==> src/rtl/fhe_acc_pkg.sv <==
// Shared types for the FHE accelerator output path: writer FSM states and line geometry.
// Default geometry is used when a block is instantiated without overrides.
package fhe_acc_pkg;

  localparam int DEF_BIT_WIDTH = 16;
  localparam int DEF_LINE_SIZE = 4;
  localparam int LINE_W        = DEF_BIT_WIDTH * DEF_LINE_SIZE;

  typedef enum logic [2:0] {
    ST_IDLE,
    ST_WAIT_SLOT,
    ST_STREAM,
    ST_FLUSH,
    ST_COMMIT
  } wr_state_e;

endpackage

==> src/rtl/rlwe_line_reg.sv <==
// Registered write stage: one cycle from an accepted line to the FIFO write strobe/addr/data.
// No backpressure of its own; it follows the handshake it is given.
module rlwe_line_reg
  import fhe_acc_pkg::*;
#(
  parameter int LW = LINE_W,
  parameter int AW = 8
) (
  input  logic                 clk,
  input  logic                 rst,
  input  logic                 wr_i,
  input  logic [AW-1:0]        addr_i,
  input  logic [1:0][LW-1:0]   data_i,
  output logic [1:0]           en_o,
  output logic [AW-1:0]        addr_o,
  output logic [1:0][LW-1:0]   data_o
);

  logic               en_q;
  logic [AW-1:0]      addr_q;
  logic [1:0][LW-1:0] data_q;

  always_ff @(posedge clk or posedge rst) begin
    if (rst) begin
      en_q   <= 1'b0;
      addr_q <= '0;
      data_q <= '0;
    end else begin
      en_q <= wr_i;
      if (wr_i) begin
        addr_q <= addr_i;
        data_q <= data_i;
      end
    end
  end

  assign en_o   = {2{en_q}};
  assign addr_o = addr_q;
  assign data_o = data_q;

endmodule

==> src/rtl/rlwe_output_writer.sv <==
// Streams A/B line pairs of each RLWE ciphertext into reserved FIFO slots, then commits the slot.
// Writes land one cycle after the handshake; in_ready drops while waiting for a free slot.
module rlwe_output_writer
  import fhe_acc_pkg::*;
#(
  parameter int BIT_WIDTH   = DEF_BIT_WIDTH,
  parameter int LINE_SIZE   = DEF_LINE_SIZE,
  parameter int LINE_ADDR_W = 8,
  parameter int CNT_W       = 16
) (
  input  logic                                 clk,
  input  logic                                 rst,
  input  logic                                 start,
  input  logic [CNT_W-1:0]                     num_rlwe,
  input  logic                                 in_valid,
  output logic                                 in_ready,
  input  logic [1:0][BIT_WIDTH*LINE_SIZE-1:0]  in_data,
  input  logic [1:0]                           fifo_full,
  output logic [1:0]                           wr_enable,
  output logic [LINE_ADDR_W-1:0]               wr_addr,
  output logic [1:0][BIT_WIDTH*LINE_SIZE-1:0]  wr_data,
  output logic [1:0]                           wr_commit,
  output logic                                 busy,
  output logic                                 done
);

  wr_state_e              state_q, state_d;
  logic [LINE_ADDR_W-1:0] line_cnt_q, line_cnt_d;
  logic [CNT_W-1:0]       remaining_q, remaining_d;
  logic                   zero_done_q, zero_done_d;
  logic                   hs;

  always_ff @(posedge clk or posedge rst) begin
    if (rst) begin
      state_q     <= ST_IDLE;
      line_cnt_q  <= '0;
      remaining_q <= '0;
      zero_done_q <= 1'b0;
    end else begin
      state_q     <= state_d;
      line_cnt_q  <= line_cnt_d;
      remaining_q <= remaining_d;
      zero_done_q <= zero_done_d;
    end
  end

  always_comb begin
    state_d     = state_q;
    line_cnt_d  = line_cnt_q;
    remaining_d = remaining_q;
    zero_done_d = 1'b0;
    in_ready    = 1'b0;
    busy        = 1'b1;
    wr_commit   = 2'b00;
    done        = zero_done_q;
    hs          = 1'b0;
    case (state_q)
      ST_IDLE: begin
        busy = 1'b0;
        if (start) begin
          if (num_rlwe != '0) begin
            state_d     = ST_WAIT_SLOT;
            remaining_d = num_rlwe;
            line_cnt_d  = '0;
          end else begin
            zero_done_d = 1'b1;
          end
        end
      end
      ST_WAIT_SLOT: begin
        if (fifo_full == 2'b00) state_d = ST_STREAM;
      end
      ST_STREAM: begin
        in_ready = 1'b1;
        hs       = in_valid;
        if (in_valid) begin
          line_cnt_d = line_cnt_q + 1'b1;
          if (line_cnt_q == '1) state_d = ST_FLUSH;
        end
      end
      ST_FLUSH: begin
        state_d = ST_COMMIT;
      end
      ST_COMMIT: begin
        wr_commit   = 2'b11;
        remaining_d = remaining_q - CNT_W'(1);
        // Last ciphertext: done rides on the same cycle as the commit pulse.
        if (remaining_q == CNT_W'(1)) begin
          done    = 1'b1;
          state_d = ST_IDLE;
        end else begin
          state_d = ST_WAIT_SLOT;
        end
      end
      default: begin
        state_d = ST_IDLE;
      end
    endcase
  end

  rlwe_line_reg #(
    .LW(BIT_WIDTH * LINE_SIZE),
    .AW(LINE_ADDR_W)
  ) u_line_reg (
    .clk   (clk),
    .rst   (rst),
    .wr_i  (hs),
    .addr_i(line_cnt_q),
    .data_i(in_data),
    .en_o  (wr_enable),
    .addr_o(wr_addr),
    .data_o(wr_data)
  );

endmodule

==> config.mk <==
export PLATFORM = asap7
export DESIGN_NAME = rlwe_output_writer
export DESIGN_NICKNAME = d
export VERILOG_FILES = /design/src/rtl/fhe_acc_pkg.sv /design/src/rtl/rlwe_line_reg.sv /design/src/rtl/rlwe_output_writer.sv
export SDC_FILE = /design/constraint.sdc
export NUM_CORES = 1
export LEC_CHECK = 0
export ABC_CLOCK_PERIOD_IN_PS = 930
export BUFFER_PORTS_ARGS = -buffer_cell BUFx2_ASAP7_75t_R
export CAP_MARGIN = 20
export CORE_MARGIN = 0.5
export CORE_UTILIZATION = 36
export CORNER = WC
export DETAILED_ROUTE_END_ITERATION = 16
export PLACE_DENSITY = 0.63
export SKIP_CTS_REPAIR_TIMING = 1
export SLEW_MARGIN = 20
export SYNTH_ARGS = -nofsm -noshare
export SYNTH_HDL_FRONTEND = slang
export SYNTH_SLANG_ARGS = --single-unit
==> constraint.sdc <==
# times in ps, capacitances in fF
create_clock -name clk -period 930 [get_ports clk]
set_clock_uncertainty 20 [all_clocks]
set_input_delay 93 -clock clk [delete_from_list [all_inputs] [get_ports clk]]
set_output_delay 93 -clock clk [all_outputs]
set_load 0.5 [all_outputs]
==> impl_results.md, run 1 <==
* Status: complete, no violations
* Register-to-Register Path Depth at 8
* Min-Delay Endpoint: remaining_q[8]$_DFFE_PP0P_
* Clock Path Buffers at 2
* Total power at 819.9 µW
* Reg-to-reg critical path startpoint: state_q[0]$_DFFE_PP0P_
* Commonest non-fill, non-tap cell in the layout: BUFx2
* Gpl congestion at 0.5661
* Max Fanout on Critical Path at 49
* Post-Route Setup TNS at 0 ps
* CTS tree: built
* Chip height at 18.81 µm
* Reg-to-reg endpoint: u_line_reg.data_o[106]$_DFFE_PP0P_
* Main synth FF type: DFFASRHQNx1
* Clock transition at path regs at 27 ps
* Max-Cap Viols at 0
* Cell family with most CP delay: buffers and inverters
* HP Class: in -> reg
* Sequential fraction of the synthesis area at 54.80%
* Yosys warnings at 1
* Type of destination of the critical path: register
* Initial DRC Count at around 210
* Antenna viol nets, final at 0
* Crit path largest cell delay at 135 ps
* CP required at 1004 ps
* Insertion delay to the later sink of the worst-skew pair at 126 ps
* All-Layer GR Usage at 8.904%
* Tcrit/Tclk final at 72.06%
* Critical-path cell list: NAND2x1 -> OR3x1 -> BUFx2 -> BUFx5 -> BUFx16f -> BUFx16f -> OR2x2 -> OA21x2
* Footprint of the multi-input gates at 40.36 µm²
* Cell area after synthesis at 114.1 µm²
* Final WL at 2734 µm
* Grt total ovfl at 0
* Pwr/cell area at 5124 nW/µm²
* CTS root buf: BUFx4
* Buffers and inverters on the worst path at 4
* Core Region at 311.8 µm²
* Final Hold Vio Count at 0
* Startpoint Class: register
* Sinks on Clock Net at about 170
* Hold Crit Depth at 4
* Drt drc at 0
* Synth Register Bits at about 170
* RSZ-0062 raised after global routing: false
* Arrival @ worst endpoint at between 700 and 800 ps
* Port bufs at 292
* Most frequent cells in the layout: BUFx2 (439), DFFASRHQNx1 (165), TIEHIx1 (165), INVx1 (161), OA21x2 (143)
* Slew margin rel. at 25.41%
* Filler Cell Count at 1619
* Reg area at between 60 and 70 µm²
* Peak supply drop at 1.489 mV
* Fraction of layout cells with a size suffix above 1 at 55.83%
* First-pass GRT wire length at between 3000 and 4000 µm
* Crit path kind: reg -> reg
* # setup viols final at 0
* Htree depth at 4
* Row count at 65
* Worst Min Path Start: num_rlwe[8]
* Min Tclk post-route at 670.2 ps
* Final nets at between 1500 and 2000
* Vias in the first global route at a little under 8000
* Width of the die at 18.81 µm
* Most used cell, CP: BUFx16f
* Cts bufs inserted at 17
* Initial core utilization at between 30 and 40%
* Area delta synth->final at 40.18%
* Synth Area per Inst at 0.1454 µm²
* FMAX at 1492 MHz
* Antenna diodes at 0
* R2R setup slack at 260 ps
* Final Slew Violations at 0
* Mapped Cells at 785
* DR vias/cell at 6.075
* Largest net degree at the start of global routing at 96
* IO Pins at 293
* Post-DP HPWL at about 1900 µm
* Wire per inst at 1.809 µm
* Die area at 353.7 µm²
* Yosys cell types at 36
* Via count at 9179
* 1st-pass router iterations at 4
* CP max-delay cell: DFFASRHQNx1
* Leak pwr at 1.617 µW
* Asr flop ratio synth at between 90% and 100%
* Worst-margin pin slew at 238.7 ps
[how the worst max path moves through the flow]
stage / start / end / slack [ps] / depth (start not counted)
floorplan: rst / line_cnt_q[0]$_DFFE_PP0P_ / 25 / 1
global placement: state_q[0]$_DFFE_PP0P_ / u_line_reg.data_o[64]$_DFFE_PP0P_ / 264 / 6
detailed placement: state_q[0]$_DFFE_PP0P_ / u_line_reg.data_o[77]$_DFFE_PP0P_ / 261 / 6
CTS: state_q[0]$_DFFE_PP0P_ / u_line_reg.data_o[86]$_DFFE_PP0P_ / 254 / 6
global route: state_q[0]$_DFFE_PP0P_ / u_line_reg.data_o[94]$_DFFE_PP0P_ / 233 / 8
finish: state_q[0]$_DFFE_PP0P_ / u_line_reg.data_o[106]$_DFFE_PP0P_ / 260 / 8
[flip-flops by register name, summed over array words and instances (netlist names)]
signal / flops
u_line_reg.data_o: 128
remaining_q: 16
line_cnt_q: 8
u_line_reg.addr_o: 8
state_q: 3
u_line_reg.en_q: 1
zero_done_q: 1
[worst register-to-register path, delay by kind of cell, from the launching register on]
family	cells	stage delay, ps
buf+inv	4	286
flops	1	135
simple gates	3	166
compound gates	1	32
[cells in the mapped netlist (2+ instances only)]
master,count,share of area [%]
DFFASRHQNx1,165,55
INVx1,163,6.2
OA21x2,143,13
OR2x2,129,9.9
BUFx2,33,2.1
AND3x1,19,1.5
NAND2x1,19,1.5
AO21x1,17,1.3
AOI21x1,10,1.0
OAI21x1,9,0.92
AND2x2,8,0.61
AND4x1,7,0.63
AOI22x1,7,0.89
OR3x1,7,0.54
OR4x1,7,0.63
BUFx6f,5,0.64
AO32x1,4,0.41
AO21x2,3,0.27
BUFx3,3,0.23
NOR2x1,3,0.23
OAI22x1,3,0.38
OR5x1,3,0.31
AND4x2,2,0.20
BUFx4f,2,0.20
NAND2x2,2,0.26
OA211x2,2,0.20
[power breakdown]
part           leakage, µW  switching [µW]  internal, µW  total [µW]
Combinational         1.10             156           203         361
Clock               0.0932            63.8          71.8         136
Sequential           0.424            33.4           290         324
[logic make-up after synthesis]
kind of cell              after synthesis  share of synthesized area [%]
buffers and inverters                 208                          9.810
and+or+nand+nor                       207                          16.30
AOI/OAI and AO/OA                     203                          18.92
DFF                                   165                          54.80
xor gates and xnor gates                1                         0.1405
other                                   1                        0.03832
[area by class of cell]
type	instances	share of cell area, %
Tie cell	165	4.510
Clock buffer	22	2.460
Multi-Input combinational cell	411	25.22
Inverter	163	4.510
Clock inverter	10	0.6834
Sequential cell	165	39.09
Tap cell	130	2.369
Timing Repair Buffer	445	21.16
[per-layer routing]
metal,up-vias,GRT usage [%],wire [µm]
M1,3457,-,-
M2,4883,21.26,1010
M3,667,16.35,1255
M4,172,3.423,346
M5,0,3.141,121
M6,0,0,0
M7,-,0,0
[stage by stage]
step / hold WS, ps / setup WS [ps] / utilization (%) / cell area, µm² / std cells
floorplan: 60.52 / 25.24 / - / 121.3 / 949
global placement: 65.16 / 263.6 / 45.90 / 143.1 / 1333
detailed placement: 66.15 / 261.0 / 45.90 / 143.1 / 1333
CTS: -23.78 / 253.8 / 47.51 / 148.1 / 1365
global route: 0.5475 / 233.1 / 51.32 / 160.0 / 1511
finish: 7.926 / 259.8 / 51.32 / 160.0 / 1511
(Power assumes the default switching activity.)
==> run 2, diff against run 1 <==
--- a/config.mk
+++ b/config.mk
@@ -5,14 +5,15 @@
 export SDC_FILE = /design/constraint.sdc
 export NUM_CORES = 1
 export LEC_CHECK = 0
-export ABC_CLOCK_PERIOD_IN_PS = 930
+export ABC_AREA = 1
+export ABC_CLOCK_PERIOD_IN_PS = 630
 export BUFFER_PORTS_ARGS = -buffer_cell BUFx2_ASAP7_75t_R
 export CAP_MARGIN = 20
 export CORE_MARGIN = 0.5
 export CORE_UTILIZATION = 36
 export CORNER = WC
 export DETAILED_ROUTE_END_ITERATION = 16
-export PLACE_DENSITY = 0.63
+export PLACE_DENSITY = 0.61
 export SKIP_CTS_REPAIR_TIMING = 1
 export SLEW_MARGIN = 20
 export SYNTH_ARGS = -nofsm -noshare
==> constraint.sdc (replaced) <==
# times in ps, capacitances in fF
create_clock -name clk -period 630 [get_ports clk]
set_clock_uncertainty 20 [all_clocks]
set_input_delay 63 -clock clk [delete_from_list [all_inputs] [get_ports clk]]
set_output_delay 63 -clock clk [all_outputs]
set_load 0.5 [all_outputs]
==> run 2 against run 1 <==
  * Via count increased by 8.6%
  * Die area rose by 4.0%
  * The run now ends with hold timing unresolved
  * Sequential cell count did not move
  * Final cell count up 16%
  * Sequential power increased by 51%
  * Routed wire length up 5.1%
==> impl_results.md, run 2 <==
* Status: finished with violations (was complete, no violations)
* Failing checks: hold timing
* Most common cell in the netlist: INVx1 (was DFFASRHQNx1)
* Core Region at 327.2 µm² (was 311.8 µm²)
* Arrival @ worst endpoint at 496 ps (was 745 ps)
* Footprint of the multi-input gates at 45.39 µm² (was 40.36 µm²)
* Initial DRC Count at 182 (was 212)
* Sequential fraction of the synthesis area at 52.59% (was 54.80%)
* Mapped Cells at 861 (was 785)
* Cts bufs inserted at 17 (unchanged)
* 1st-pass router iterations at 4 (unchanged)
* CTS root buf: BUFx4 (unchanged)
* M2 wire length at 1077 µm (was 1010 µm)
* Main synth FF type: DFFASRHQNx1 (unchanged)
* Type of destination of the critical path: output port (was register)
* Final Slew Violations at 0 (unchanged)
* M3 Track Usage GR at 15.45% (was 16.35%)
* CP max-delay cell: DFFASRHQNx1 (unchanged)
* Gpl congestion at 0.5584 (was 0.5661)
* Crit path largest cell delay at 108 ps (was 135 ps)
* Die area at 367.7 µm² (was 353.7 µm²)
* Antenna diodes at 0 (unchanged)
* Slew margin rel. at 28.08% (was 25.41%)
* Insertion delay to the later sink of the worst-skew pair at 125 ps (was 126 ps)
* Commonest cells post-synth: INVx1 (178), NOR2x1 (167), DFFASRHQNx1 (165), AO21x1 (153), NAND2x1 (40) (was DFFASRHQNx1 (165), INVx1 (163), OA21x2 (143), OR2x2 (129), BUFx2 (33))
* Antenna viol nets, final at 0 (unchanged)
* Max-Cap Viols at 0 (unchanged)
* HP Class: in -> reg (unchanged)
* Initial core utilization at 36.34% (was 36.61%)
* Final Hold Vio Count at 135 (was 0)
* Largest net degree at the start of global routing at 91 (was 96)
* Area contributors post-synth: DFFASRHQNx1 (53%), NOR2x1 (12%), AO21x1 (11%) (was DFFASRHQNx1 (55%), OA21x2 (13%), OR2x2 (9.9%))
* Synth Register Bits at 165 (unchanged)
* Vias in the first global route at 7979 (was 7829)
* Pwr/cell area at 7547 nW/µm² (was 5124 nW/µm²)
* Max Fanout on Critical Path at 20 (was 49)
* R2R setup slack at 95 ps (was 260 ps)
* Asr flop ratio synth at 100.0% (unchanged)
* Reg-to-reg critical path startpoint: state_q[2]$_DFFE_PP0P_ (was state_q[0]$_DFFE_PP0P_)
* Htree depth at 4 (unchanged)
* FMAX at 1726 MHz
* Row count at 67 (was 65)
* WL M3 at 1288 µm (was 1255 µm)
* Sinks on Clock Net at 165 (unchanged)
* Cell area after synthesis at 118.9 µm² (was 114.1 µm²)
* Tcrit/Tclk final at 91.98%
* Post-Route Setup TNS at 0 ps (unchanged)
* First-pass GRT wire length at 4107 µm (was 3933 µm)
* Number of flip-flops under the largest register name at 128 (unchanged)
* RSZ-0062 raised after global routing: false (unchanged)
* Synth Area per Inst at 0.1381 µm² (was 0.1454 µm²)
* Top cell type's share of synthesized area at 52.59% (was 54.80%)
* Leak pwr at 1.671 µW (was 1.617 µW)
* Buffers and inverters on the worst path at 4 (unchanged)
* Critical Path Sink: done (was u_line_reg.data_o[106]$_DFFE_PP0P_)
* Cell family with most CP delay: buffers and inverters (unchanged)
* Placed Instances at 1425 (was 1333)
* Wire per inst at 1.641 µm (was 1.809 µm)
* # setup viols final at 0 (unchanged)
* Gr busiest metal: M2 (unchanged)
* Final WL at 2874 µm (was 2734 µm)
* Hold Crit Depth at 2 (was 4)
* Via count at 9969 (was 9179)
* Grt M2 use at 22.59% (was 21.26%)
* Chip height at 19.18 µm (was 18.81 µm)
* DR vias/cell at 5.693 (was 6.075)
* Grt total ovfl at 0 (unchanged)
* Critical-path cell list: INVx1 -> AND3x1 -> INVx1 -> BUFx2 -> OAI21x1 -> BUFx2 (was NAND2x1 -> OR3x1 -> BUFx2 -> BUFx5 -> BUFx16f -> BUFx16f -> OR2x2 -> OA21x2)
* Port bufs at 292 (unchanged)
* Worst-margin pin slew at 230.2 ps (was 238.7 ps)
* CTS tree: built (unchanged)
* Clock Path Buffers at 2 (unchanged)
* All-Layer GR Usage at 8.782% (was 8.904%)
* Width of the die at 19.18 µm (was 18.81 µm)
* Post-DP HPWL at 2044 µm (was 1887 µm)
* Crit path kind: reg -> out (was reg -> reg)
* Reg area at 62.55 µm² (unchanged)
* Final nets at 1755 (was 1518)
* Fin cells at 1751 (was 1511)
* Cell count along the critical path at 6 (was 8)
* Register-to-Register Path Depth at 8 (unchanged)
* Filler Cell Count at 1774 (was 1619)
* Fraction of layout cells with a size suffix above 1 at 41.43% (was 55.83%)
* Worst hold margin at -49.10 ps (was 7.926 ps)
* Clock transition at path regs at 27 ps (about the same)
* Commonest non-fill, non-tap cell in the layout: BUFx2 (unchanged)
* Min Tclk post-route at 579.4 ps
* Post-synth top area cell: DFFASRHQNx1 (unchanged)
* Grt M4 use at 2.937% (was 3.423%)
* Yosys warnings at 1 (unchanged)
* IO Pins at 293 (unchanged)
* Area delta synth->final at 48.12% (was 40.18%)
* Yosys cell types at 23 (was 36)
* Startpoint Class: register (unchanged)
* Critical Path Start: state_q[2]$_DFFE_PP0P_ (was state_q[0]$_DFFE_PP0P_)
* CP required at 547 ps (was 1004 ps)
* Peak supply drop at 2.188 mV (was 1.489 mV)
* Most frequent cells in the layout: BUFx2 (597), INVx1 (177), NOR2x1 (167), DFFASRHQNx1 (165), TIEHIx1 (165) (was BUFx2 (439), DFFASRHQNx1 (165), TIEHIx1 (165), INVx1 (161), OA21x2 (143))
* Drt drc at 0 (unchanged)
* Reg-to-reg endpoint: u_line_reg.data_o[59]$_DFFE_PP0P_ (was u_line_reg.data_o[106]$_DFFE_PP0P_)
* Wire length on M4 at 401 µm (was 346 µm)
==> run 2: cell types whose count changed after synthesis, moves of 8 or more <==
| cell | previous run | this run |
|---|---|---|
| OA21x2 | 143 | 12 |
| NAND3x1 | 0 | 8 |
| XOR2x2 | 0 | 9 |
| AO21x1 | 17 | 153 |
| OR2x2 | 129 | 0 |
| INVx1 | 163 | 178 |
| NAND2x1 | 19 | 40 |
| NOR2x1 | 3 | 167 |
| OAI21x1 | 9 | 38 |
==> run 2: metal layers <==
metal / share of wire, % / vias to the layer above
M3: 45 / 689
M1: - / 3950
M2: 37 / 5175
M6: 0.035 / 0
M7: 0 / -
M5: 3.7 / 2
M4: 14 / 153
==> run 2: stage by stage <==
| stage | util, % | power (µW) | cell area [µm²] | hold WS [ps] | setup WS, ps |
|---|---|---|---|---|---|
| 5_1_grt | 53.83 | 1386 | 176.2 | -56.46 | 23.00 |
| 4_1_cts | 47.26 | 1231 | 154.7 | -58.16 | 9.486 |
| 3_5_place_dp | 45.76 | 1032 | 149.7 | 79.52 | 127.2 |
| 2_1_floorplan | - | 864.9 | 126.1 | 51.86 | 154.1 |
| 6_report | 53.83 | 1329 | 176.2 | -49.10 | 50.55 |
| 3_3_place_gp | 45.76 | 1028 | 149.7 | 79.09 | 133.7 |
==> run 2: where the power goes <==
| group | total [µW] | internal [µW] | switching [µW] |
|---|---|---|---|
| logic | 643 | 359 | 283 |
| clock network | 197 | 103 | 93.8 |
| registers | 489 | 402 | 87.0 |
| total | 1330 | 864 | 464 |
==> run 2: final cells by class <==
| cell class | count | area share [%] |
|---|---|---|
| Sequential cell | 165 | 35.51 |
| Multi-Input combinational cell | 476 | 25.77 |
| Timing Repair Buffer | 602 | 25.16 |
| Inverter | 178 | 4.461 |
| Tie cell | 165 | 4.097 |
| Tap cell | 134 | 2.218 |
| Clock buffer | 21 | 2.152 |
| Clock inverter | 10 | 0.6373 |
==> run 2: kinds of logic after synthesis <==
kind of cell,count (synthesis),share of synthesized area [%]
xor gates and xnor gates,9,1.214
buffers and inverters,219,9.207
and+or+nand+nor,250,19.53
other,1,0.03678
AOI/OAI and AO/OA,217,17.42
DFF,165,52.59
==> run 2: worst min-delay path by stage <==
stage / endpoint / startpoint / slack [ps]
2_1_floorplan: zero_done_q$_DFF_PP0_ / start / 52
6_report: u_line_reg.data_o[79]$_DFFE_PP0P_ / in_data[79] / -49
5_1_grt: u_line_reg.data_o[60]$_DFFE_PP0P_ / in_data[60] / -56
4_1_cts: u_line_reg.data_o[26]$_DFFE_PP0P_ / in_data[26] / -58
3_3_place_gp: u_line_reg.data_o[26]$_DFFE_PP0P_ / in_data[26] / 79
3_5_place_dp: u_line_reg.data_o[26]$_DFFE_PP0P_ / in_data[26] / 80
==> run 3, diff against run 2 <==
--- a/config.mk
+++ b/config.mk
@@ -10,10 +10,10 @@
 export BUFFER_PORTS_ARGS = -buffer_cell BUFx2_ASAP7_75t_R
 export CAP_MARGIN = 20
 export CORE_MARGIN = 0.5
-export CORE_UTILIZATION = 36
+export CORE_UTILIZATION = 53
 export CORNER = WC
 export DETAILED_ROUTE_END_ITERATION = 16
-export PLACE_DENSITY = 0.61
+export PLACE_DENSITY = 0.83
 export SKIP_CTS_REPAIR_TIMING = 1
 export SLEW_MARGIN = 20
 export SYNTH_ARGS = -nofsm -noshare
==> run 3 against run 2 <==
  * The run still ends with hold timing unresolved
  * Sequential share of layout area is 0.11 points lower
  * Maximum frequency is 0.21% lower
  * Global-route usage is 3.2 points higher
  * Total power is 2.6% higher
  * Largest power group unchanged
  * Critical endpoint unchanged
  * Final area is 0.30% higher
  * Utilization is 26 points higher
  * Worst hold slack worse by 2.8 ps
  * Die area is 31% lower
  * Sequential power is 2% higher
  * Combinational power is 2% higher
==> impl_results.md, run 3 (synthesized netlist as in run 2, its figures left out) <==
* Status: finished with violations (unchanged)
* Failing checks: hold timing (unchanged)
* Critical-path cell list: INVx1 -> AND3x1 -> INVx1 -> BUFx2 -> OAI21x1 -> BUFx2 (unchanged)
* Post-DP HPWL at 1939 µm (was 2044 µm)
* Leak pwr at 1.679 µW (was 1.671 µW)
* Final Hold Vio Count at 49 (was 135)
* Fraction of layout cells with a size suffix above 1 at 41.33% (was 41.43%)
* Type of destination of the critical path: output port (unchanged)
* Chip height at 15.98 µm (was 19.18 µm)
* Worst-margin pin slew at 189.6 ps (was 230.2 ps)
* Min Tclk post-route at 580.6 ps (was 579.4 ps)
* WL M3 at 1743 µm (was 1288 µm)
* Area delta synth->final at 48.56% (was 48.12%)
* Worst hold margin at -51.90 ps (was -49.10 ps)
* Drt drc at 0 (unchanged)
* R2R setup slack at 79 ps (was 95 ps)
* Tcrit/Tclk final at 92.17% (was 91.98%)
* Pre-CTS setup slack at 127.1 ps (was 127.2 ps)
* Filler Cell Count at 861 (was 1774)
* Fin cells at 1724 (was 1751)
* Grt total ovfl at 0 (unchanged)
* IO Pins at 293 (unchanged)
* CP required at 547 ps (about the same)
* Htree depth at 4 (unchanged)
* Clock transition at path regs at 27 ps (about the same)
* Final WL at 3317 µm (was 2874 µm)
* Final nets at 1751 (was 1755)
* M2 wire length at 967 µm (was 1077 µm)
* Cts bufs inserted at 17 (unchanged)
* First-pass GRT wire length at 3980 µm (was 4107 µm)
* Dpl cell area at 148.8 µm² (was 149.7 µm²)
* Sinks on Clock Net at 165 (unchanged)
* Crit path largest cell delay at 112 ps (was 108 ps)
* Pwr/cell area at 7717 nW/µm² (was 7547 nW/µm²)
* Arrival @ worst endpoint at 498 ps (was 496 ps)
* FMAX at 1722 MHz (was 1726 MHz)
* Final Slew Violations at 0 (unchanged)
* Max Fanout on Critical Path at 20 (unchanged)
* Hold Crit Depth at 2 (unchanged)
* Worst Slack Setup Final at 49.36 ps (was 50.55 ps)
* Register-to-Register Path Depth at 7 (was 8)
* Die area at 255.3 µm² (was 367.7 µm²)
* Largest net degree at the start of global routing at 94 (was 91)
* All-Layer GR Usage at 11.97% (was 8.782%)
* HP Class: in -> reg (unchanged)
* DR vias/cell at 6.211 (was 5.693)
* Port bufs at 292 (unchanged)
* Max-Cap Viols at 0 (unchanged)
* Clock Path Buffers at 2 (unchanged)
* Insertion delay to the later sink of the worst-skew pair at 125 ps (about the same)
* Cell family with most CP delay: buffers and inverters (unchanged)
* Buffers and inverters on the worst path at 4 (unchanged)
* Most frequent cells in the layout: BUFx2 (589), INVx1 (177), NOR2x1 (167), DFFASRHQNx1 (165), TIEHIx1 (165) (was BUFx2 (597), INVx1 (177), NOR2x1 (167), DFFASRHQNx1 (165), TIEHIx1 (165))
* Initial DRC Count at 233 (was 182)
* Wire length on M4 at 430 µm (was 401 µm)
* Placed Instances at 1399 (was 1425)
* Core Region at 221.3 µm² (was 327.2 µm²)
* Antenna viol nets, final at 0 (unchanged)
* Width of the die at 15.98 µm (was 19.18 µm)
* Post-route cell area at 176.7 µm² (was 176.2 µm²)
* CTS root buf: BUFx4 (unchanged)
* # setup viols final at 0 (unchanged)
* Cell count along the critical path at 6 (unchanged)
* Commonest non-fill, non-tap cell in the layout: BUFx2 (unchanged)
* Crit path kind: reg -> out (unchanged)
* Antenna diodes at 0 (unchanged)
* Slew margin rel. at 40.74% (was 28.08%)
* Initial core utilization at 53.74% (was 36.34%)
* Gpl congestion at 0.5979 (was 0.5584)
* Post-Route Setup TNS at 0 ps (unchanged)
* CP max-delay cell: DFFASRHQNx1 (unchanged)
* Vias in the first global route at 8175 (was 7979)
* Startpoint Class: register (unchanged)
* Peak supply drop at 3.388 mV (was 2.188 mV)
* Number of flip-flops under the largest register name at 128 (unchanged)
* 1st-pass router iterations at 4 (unchanged)
* Row count at 55 (was 67)
* CTS tree: built (unchanged)
* Via count at 10710 (was 9969)
* RSZ-0062 raised after global routing: false (unchanged)
* Wire per inst at 1.924 µm (was 1.641 µm)
## run 3: cell types whose count changed in the layout (fill, tap and decap cells not counted), sizes merged
cell     delta
INV         -1
BUF         -6
CKINVDC     +4
## run 3: worst paths after layout
kind / from / end
max: state_q[2]$_DFFE_PP0P_ / done
min: in_data[22] / u_line_reg.data_o[22]$_DFFE_PP0P_
max reg2reg: state_q[0]$_DFFE_PP0P_ / u_line_reg.data_o[47]$_DFFE_PP0P_
min reg2reg: u_line_reg.addr_o[0]$_DFFE_PP0P_ / u_line_reg.addr_o[0]$_DFFE_PP0P_
max in group asynchronous: rst / u_line_reg.data_o[85]$_DFFE_PP0P_
min in group asynchronous: rst / u_line_reg.data_o[97]$_DFFE_PP0P_
## run 3: final cells by class
class / count / area, µm² / share of cell area [%]
Sequential cell: 165 / 62.55 / 35.40
Clock inverter: 13 / 2.377 / 1.345
Clock buffer: 19 / 3.616 / 2.047
Tap cell: 110 / 3.208 / 1.815
Inverter: 178 / 7.859 / 4.448
Multi-Input combinational cell: 476 / 45.39 / 25.69
Timing Repair Buffer: 598 / 44.47 / 25.17
Tie cell: 165 / 7.217 / 4.085
## run 3: routing by layer
layer  track usage [%]  up-vias  part of all wire, %
M1                   -     3943                    -
M2               27.58     5564                   29
M3               22.49      995                   53
M4               4.134      204                   13
M5               5.474        2                  5.3
M6                   0        0                    0
M7                   0        -                    0
## run 3: stage by stage
stage               util, %  total power, µW
global route          79.83             1406
global placement      67.25             1018
CTS                   69.95             1234
detailed placement    67.25             1028
finish                79.83             1364
floorplan                 -            864.9
## run 3: power by group
group          total, µW  internal [µW]  leakage (µW)  switching [µW]
Clock                207            104        0.0970             103
Sequential           498            402         0.380            95.6
Combinational        659            359          1.20             299
Total               1360            864          1.68             498
## run 3: worst register-to-register path, stage by stage (launching register included)
cell	delay (ps)
DFFASRHQNx1	124
AND2x2	67
AND3x1	49
BUFx6f	48
BUFx2	114
NOR2x1	48
AO21x1	43
BUFx2	31
